<file path="src/rtl/sc_arb_pkg.sv">
// Shared types and helpers for the source-channel node arbiter.
// Latency: n/a (types, constants and an elaboration-time function only).
// Backpressure: n/a.
package sc_arb_pkg;

    // Arbiter FSM: IDLE waits for a request; LOCKED forwards one packet from the owner.
    typedef enum logic {
        ST_IDLE   = 1'b0,
        ST_LOCKED = 1'b1
    } arb_state_e;

    // Bit position of the last-beat flag inside a channel's info field.
    localparam int LAST_BIT = 0;

    // Width of an index into n sources; never less than one bit.
    function automatic int idx_w(input int n);
        return (n <= 2) ? 1 : $clog2(n);
    endfunction

endpackage

</file>
<file path="src/rtl/sc_rr_pick.sv">
// Round-robin picker: first requesting index at or after ptr, wrapping N-1 -> 0.
// Latency: purely combinational.
// Backpressure: none; valid simply reports that some request is present.
// Ports: req[N] request vector, ptr start index -> winner index, valid.
module sc_rr_pick
    import sc_arb_pkg::*;
#(
    parameter int N     = 4,
    parameter int IDX_W = idx_w(N)
) (
    input  logic [N-1:0]     req,
    input  logic [IDX_W-1:0] ptr,
    output logic [IDX_W-1:0] winner,
    output logic             valid
);

    always_comb begin
        int idx;
        idx    = 0;
        winner = '0;
        valid  = 1'b0;
        // Walk offsets from farthest to nearest so the nearest requester is the
        // last assignment and therefore wins.
        for (int k = N - 1; k >= 0; k--) begin
            idx = int'(ptr) + k;
            if (idx >= N) begin
                idx = idx - N;
            end
            if (req[idx]) begin
                winner = IDX_W'(idx);
                valid  = 1'b1;
            end
        end
    end

endmodule

</file>
<file path="src/rtl/sc_node_arbiter.sv">
// Packet arbiter: NUM_SRC source channels onto one destination, round-robin, packet-locked.
// Latency: 1 cycle request->grant; data path combinational (+1 cycle with SC_NODE_ARBITER_OUTREG_EN).
// Backpressure: only the owner sees recv; it follows m_sc_recv (or skid-buffer not-full with the macro).
// Ports: sc_aclk/sc_aresetn; s_sc_req/send/info/payld in, s_sc_recv out per source;
//        m_sc_req/send/info/payld out, m_sc_recv in; grant_id/busy status.
// Config: define SC_NODE_ARBITER_OUTREG_EN to register the destination side through a 2-entry skid buffer.
module sc_node_arbiter
    import sc_arb_pkg::*;
#(
    parameter int NUM_SRC = 4,
    parameter int PAYLD_W = 174,
    parameter int INFO_W  = 1
) (
    input  logic                         sc_aclk,
    input  logic                         sc_aresetn,
    input  logic [NUM_SRC-1:0]           s_sc_req,
    input  logic [NUM_SRC-1:0]           s_sc_send,
    output logic [NUM_SRC-1:0]           s_sc_recv,
    input  logic [NUM_SRC*INFO_W-1:0]    s_sc_info,
    input  logic [NUM_SRC*PAYLD_W-1:0]   s_sc_payld,
    output logic                         m_sc_req,
    output logic                         m_sc_send,
    input  logic                         m_sc_recv,
    output logic [INFO_W-1:0]            m_sc_info,
    output logic [PAYLD_W-1:0]           m_sc_payld,
    output logic [idx_w(NUM_SRC)-1:0]    grant_id,
    output logic                         busy
);

    localparam int IDX_W = idx_w(NUM_SRC);

    arb_state_e       state_q, state_d;
    logic [IDX_W-1:0] grant_q, grant_d;
    logic [IDX_W-1:0] rr_ptr_q, rr_ptr_d;

    logic             pick_vld;
    logic [IDX_W-1:0] pick_idx;

    logic               locked;
    logic               src_send;
    logic               src_rdy;
    logic               last_xfer;
    logic [INFO_W-1:0]  src_info;
    logic [PAYLD_W-1:0] src_payld;

    sc_rr_pick #(
        .N     (NUM_SRC),
        .IDX_W (IDX_W)
    ) u_pick (
        .req    (s_sc_req),
        .ptr    (rr_ptr_q),
        .winner (pick_idx),
        .valid  (pick_vld)
    );

    assign locked    = (state_q == ST_LOCKED);
    assign src_send  = s_sc_send[grant_q];
    assign src_info  = s_sc_info[int'(grant_q)*INFO_W +: INFO_W];
    assign src_payld = s_sc_payld[int'(grant_q)*PAYLD_W +: PAYLD_W];
    assign s_sc_recv = locked ? (NUM_SRC'(src_rdy) << grant_q) : '0;
    // End of packet is judged where the owner's beat is accepted, so the next
    // grant can be taken on that same edge.
    assign last_xfer = locked & src_send & src_rdy & src_info[LAST_BIT];

    assign m_sc_req  = |s_sc_req;
    assign busy      = locked;
    assign grant_id  = grant_q;

    always_comb begin
        state_d  = state_q;
        grant_d  = grant_q;
        rr_ptr_d = rr_ptr_q;
        case (state_q)
            ST_IDLE: begin
                if (pick_vld) begin
                    state_d  = ST_LOCKED;
                    grant_d  = pick_idx;
                    rr_ptr_d = (pick_idx == IDX_W'(NUM_SRC - 1)) ? '0 : pick_idx + 1'b1;
                end
            end
            ST_LOCKED: begin
                // rr_ptr already sits one past the owner, so a re-request from
                // the owner is considered last.
                if (last_xfer) begin
                    if (pick_vld) begin
                        grant_d  = pick_idx;
                        rr_ptr_d = (pick_idx == IDX_W'(NUM_SRC - 1)) ? '0 : pick_idx + 1'b1;
                    end else begin
                        state_d = ST_IDLE;
                    end
                end
            end
            default: state_d = ST_IDLE;
        endcase
    end

    always_ff @(posedge sc_aclk or negedge sc_aresetn) begin
        if (!sc_aresetn) begin
            state_q  <= ST_IDLE;
            grant_q  <= '0;
            rr_ptr_q <= '0;
        end else begin
            state_q  <= state_d;
            grant_q  <= grant_d;
            rr_ptr_q <= rr_ptr_d;
        end
    end

`ifdef SC_NODE_ARBITER_OUTREG_EN
    // Two-entry skid buffer: the owner is throttled by registered occupancy only,
    // so two slots sustain one beat per cycle while m_sc_recv stays high.
    localparam int ENT_W = INFO_W + PAYLD_W;

    logic [1:0]            cnt_q, cnt_d;
    logic                  wr_ptr_q, wr_ptr_d;
    logic                  rd_ptr_q, rd_ptr_d;
    logic [1:0][ENT_W-1:0] mem_q, mem_d;
    logic                  push;
    logic                  pop;

    assign src_rdy = (cnt_q != 2'd2);
    assign push    = locked & src_send & src_rdy;
    assign pop     = (cnt_q != 2'd0) & m_sc_recv;

    always_comb begin
        mem_d = mem_q;
        if (push) begin
            mem_d[wr_ptr_q] = {src_info, src_payld};
        end
        wr_ptr_d = wr_ptr_q ^ push;
        rd_ptr_d = rd_ptr_q ^ pop;
        cnt_d    = cnt_q + {1'b0, push} - {1'b0, pop};
    end

    always_ff @(posedge sc_aclk or negedge sc_aresetn) begin
        if (!sc_aresetn) begin
            cnt_q    <= '0;
            wr_ptr_q <= 1'b0;
            rd_ptr_q <= 1'b0;
            mem_q    <= '0;
        end else begin
            cnt_q    <= cnt_d;
            wr_ptr_q <= wr_ptr_d;
            rd_ptr_q <= rd_ptr_d;
            mem_q    <= mem_d;
        end
    end

    // Buffered beats still drain after the FSM has returned to IDLE.
    assign m_sc_send               = (cnt_q != 2'd0);
    assign {m_sc_info, m_sc_payld} = (cnt_q != 2'd0) ? mem_q[rd_ptr_q] : '0;
`else
    assign src_rdy    = m_sc_recv;
    assign m_sc_send  = locked & src_send;
    assign m_sc_info  = locked ? src_info  : '0;
    assign m_sc_payld = locked ? src_payld : '0;
`endif

endmodule
</file>
<file path="config.mk">
export PLATFORM = ihp-sg13g2
export DESIGN_NAME = sc_node_arbiter
export DESIGN_NICKNAME = d
export VERILOG_FILES = /design/src/rtl/sc_arb_pkg.sv /design/src/rtl/sc_rr_pick.sv /design/src/rtl/sc_node_arbiter.sv
export SDC_FILE = /design/constraint.sdc
export NUM_CORES = 1
export LEC_CHECK = 0
export BUFFER_PORTS_ARGS = -buffer_cell sg13g2_buf_2
export CAP_MARGIN = 20
export CORE_AREA = 20 20 282 285
export DETAILED_ROUTE_END_ITERATION = 10
export DIE_AREA = 0 0 302 305
export PLACE_DENSITY = 0.45
export SYNTH_ARGS = -nofsm -noshare
export SYNTH_HDL_FRONTEND = slang
export SYNTH_HIERARCHICAL = 1
export SYNTH_SLANG_ARGS = --single-unit
</file>
<file path="constraint.sdc">
create_clock -name sc_aclk -period 1.3 [get_ports sc_aclk]
set_clock_uncertainty 0.1 [all_clocks]
set_input_delay 0.13 -clock sc_aclk [delete_from_list [all_inputs] [get_ports sc_aclk]]
set_output_delay 0.13 -clock sc_aclk [all_outputs]
set_load 0.01 [all_outputs]
</file>
==> key figures <==
Outcome
  – Status: finished with violations
  – Failing checks: setup timing

Detailed routing
  – Drt total wl: approximately 72 mm
  – Via count: about 8300
  – Initial DRC Count: between 300 and 400
  – Vias per cell: about 5.7
  – Drt drc: 0
  – WL/cell: slightly below 50 µm
  – DRT antenna net count: 0
  – First-pass detailed-route iteration total: 4

Logic synthesis
  – Xor/xnor share of the synthesized area: 0.00148
  – Synth Net Count: around 1200
  – Mux cell area share after synthesis: 0.685
  – Synth Instances: 475
  – Seq/Total Area, Yosys: 0.0250
  – Compound-gate portion of the synthesized area: 0.0156
  – Main synth FF type: dfrbpq_1
  – Yosys warning count: 4
  – Post-Syn Area: about 10000 µm²
  – Yosys reg bits: 5
  – Combinational family with the most area after synthesis: multiplexers
  – Library cells used by synthesis: 27
  – Avg Synthesized Cell Area: between 20 and 25 µm²
  – Simple-gate share of the synthesized area: 0.197

Critical path
  – Reg2Reg Launch Point: grant_id[0]$_DFFE_PN0P_
  – Crit path max fanout: 7
  – Worst path arrival time: between 1 and 1.5 ns
  – Worst Setup SP: grant_id[0]$_DFFE_PN0P_
  – Crit path kind: reg -> out
  – Critical Path Sink Type: output port
  – WP data required: between 1 and 1.5 ns
  – Startpoint Class: flip-flop

Power and ir drop
  – LEAKAGE: about 3200 nW
  – Pwr/cell area: between 700 and 800 nW/µm²
  – Max VDD drop: approximately 9400 µV

STA
  – Fmax: approximately 0.76 GHz
  – Worst Setup Slack, final: -0.0114 ns
  – WHS: 0.130 ns
  – Setup-failing EPs final: 5
  – Min Tclk post-route: between 1 and 1.5 ns
  – Part of the cycle the worst path needs: 1.01
  – RSZ-0062 raised after global routing: true
  – Setup TNS: -0.0240 ns
  – Slew Limit Fails: 0
  – Max-fanout violation count: 0
  – Slew at the pin with the worst max-slew slack: ~0.21 ns
  – Final hold violation count: 0
  – Slew HR: 0.915

Global routing
  – First-pass GRT wire length: 92.9 mm
  – GRT Total Usage: 0.0952
  – Number of global-route vias before repair: slightly above 9000
  – Overflow after GRT: 0
  – Initial antenna violation count: 2
  – Largest net degree at the start of global routing: 9

Flow run
  – Max-cap violations: 0

Worst hold path
  – Hold crit path type: in -> async

Layout
  – Most frequent cells in the layout: buf_2, and2_1, mux4_1
  – Commonest non-fill, non-tap cell in the layout: buf_2
  – Final Net Count: ~2200
  – Area growth, synth to finish: 100%
  – Share of post-route cells with drive strength above 1: 0.681
  – Diode count: 0

CTS
  – Max Root-Sink Buffers: 2
  – Clock latency on the worst-skew pair: around 0.12 ns
  – H-Tree Level Count: 1
  – Root Buffer Master: buf_8
  – CTS buffer count: 3
  – # hold bufs at CTS: 0
  – Num Clock Sinks: 5
  – Worst-path clk slew: approximately 0.02 ns
  – CTS tree: built

Floorplanning
  – DIE AREA: 92100 µm²
  – Starting Density: 0.143
  – Cell Rows: 69
  – Area of the core: approximately 70000 µm²
  – Die W: roughly 300 µm
  – Io pins: just under 900
  – Overall die height: 305 µm
  – Number of well taps: 0

Place
  – GP Congestion: between 0.6 and 0.7
  – Dpl hpwl: 67.4 mm
  – # port buffers: slightly below 900
-- metrics by stage --
| step | cells | util | worst slack, ns | cell area, µm² | power, mW |
|---|---|---|---|---|---|
| 2_1_floorplan | 475 | - | 0.0991 | 9790 | 9.28 |
| 3_3_place_gp | 1445 | 0.280 | 0.0402 | 19100 | 14.7 |
| 3_5_place_dp | 1446 | 0.280 | -0.0396 | 19100 | 14.8 |
| 4_1_cts | 1452 | 0.285 | -0.0481 | 19400 | 15.3 |
| 5_1_grt | 1458 | 0.287 | -0.0808 | 19600 | 16.2 |
| 6_report | 1458 | 0.287 | -0.0114 | 19600 | 15.5 |
-- timing repair --
item | in CTS | in global routing
pin swaps | 1 | 3
resized for setup | 23 | 17
setup buffers | 2 | 6
endpoints found under the setup margin | 148 | 126
-- sequential cells by signal (all words and copies together) (netlist names) --
name      cells
busy          1
grant_id      2
rr_ptr_q      2
-- metal layers --
layer / GRT usage / vias to the layer above / routed length (µm)
Metal5: 0.00188 / - / 428
Metal4: 0.00147 / 14 / 1420
Metal1: - / 4094 / -
Metal3: 0.164 / 162 / 35100
Metal2: 0.218 / 4019 / 35300
-- worst max-delay path, stage by stage, from the launching register on --
cell and delay [ns]:
dfrbpq_2 0.20, buf_8 0.11, buf_8 0.11, buf_8 0.10, mux4_1 0.25, and2_1 0.09
buf_2 0.09
-- synthesized netlist by cell type, types with 3 or more instances --
cell type  instances  area [µm²]
mux4_1           175        6670
buf_4             21         305
nand3_1            4        36.3
dfrbpq_1           5         245
nor2_1             4        29.0
nand2_1            6        43.5
inv_1              4        21.8
buf_8              3        70.8
or3_1              3        38.1
a22oi_1            3        32.5
buf_2             14         127
o21ai_1            8        72.6
nor3_1             3        27.2
buf_1             24         174
and2_1           179        1620
-- report_power, final --
part	internal [mW]	switching, mW
clock	0.171	0.0515
sequential	0.302	0.0554
combinational	9.48	5.39
total	9.95	5.50
-- final timing paths --
check	endpoint	depth (start not counted)	slack, ns
setup / recovery	m_sc_payld[11]	6	-0.01
hold / removal	rr_ptr_q[0]$_DFFE_PN0P_	1	0.13
setup reg to reg	grant_id[1]$_DFFE_PN0P_	8	0.03
hold reg to reg	rr_ptr_q[0]$_DFFE_PN0P_	2	0.30
max in group asynchronous	busy$_DFF_PN0_	1	0.95
min in group sc_aclk	rr_ptr_q[1]$_DFFE_PN0P_	4	0.23
-- cell type report --
cell class,count,area [µm²]
Timing Repair Buffer,1042,10500
Fill cell,4700,48600
Clock buffer,3,70.8
Clock inverter,1,5.44
Sequential cell,5,252
Inverter,4,21.8
Multi-Input combinational cell,403,8800
-- cells by family after synthesis --
| logic type | Yosys count |
|---|---|
| multiplexers | 177 |
| flip-flops | 5 |
| AND/OR/NAND/NOR | 210 |
| XOR/XNOR | 1 |
| AO/OA/AOI/OAI | 15 |
| buffers and inverters | 67 |
(Power assumes the default switching activity.)
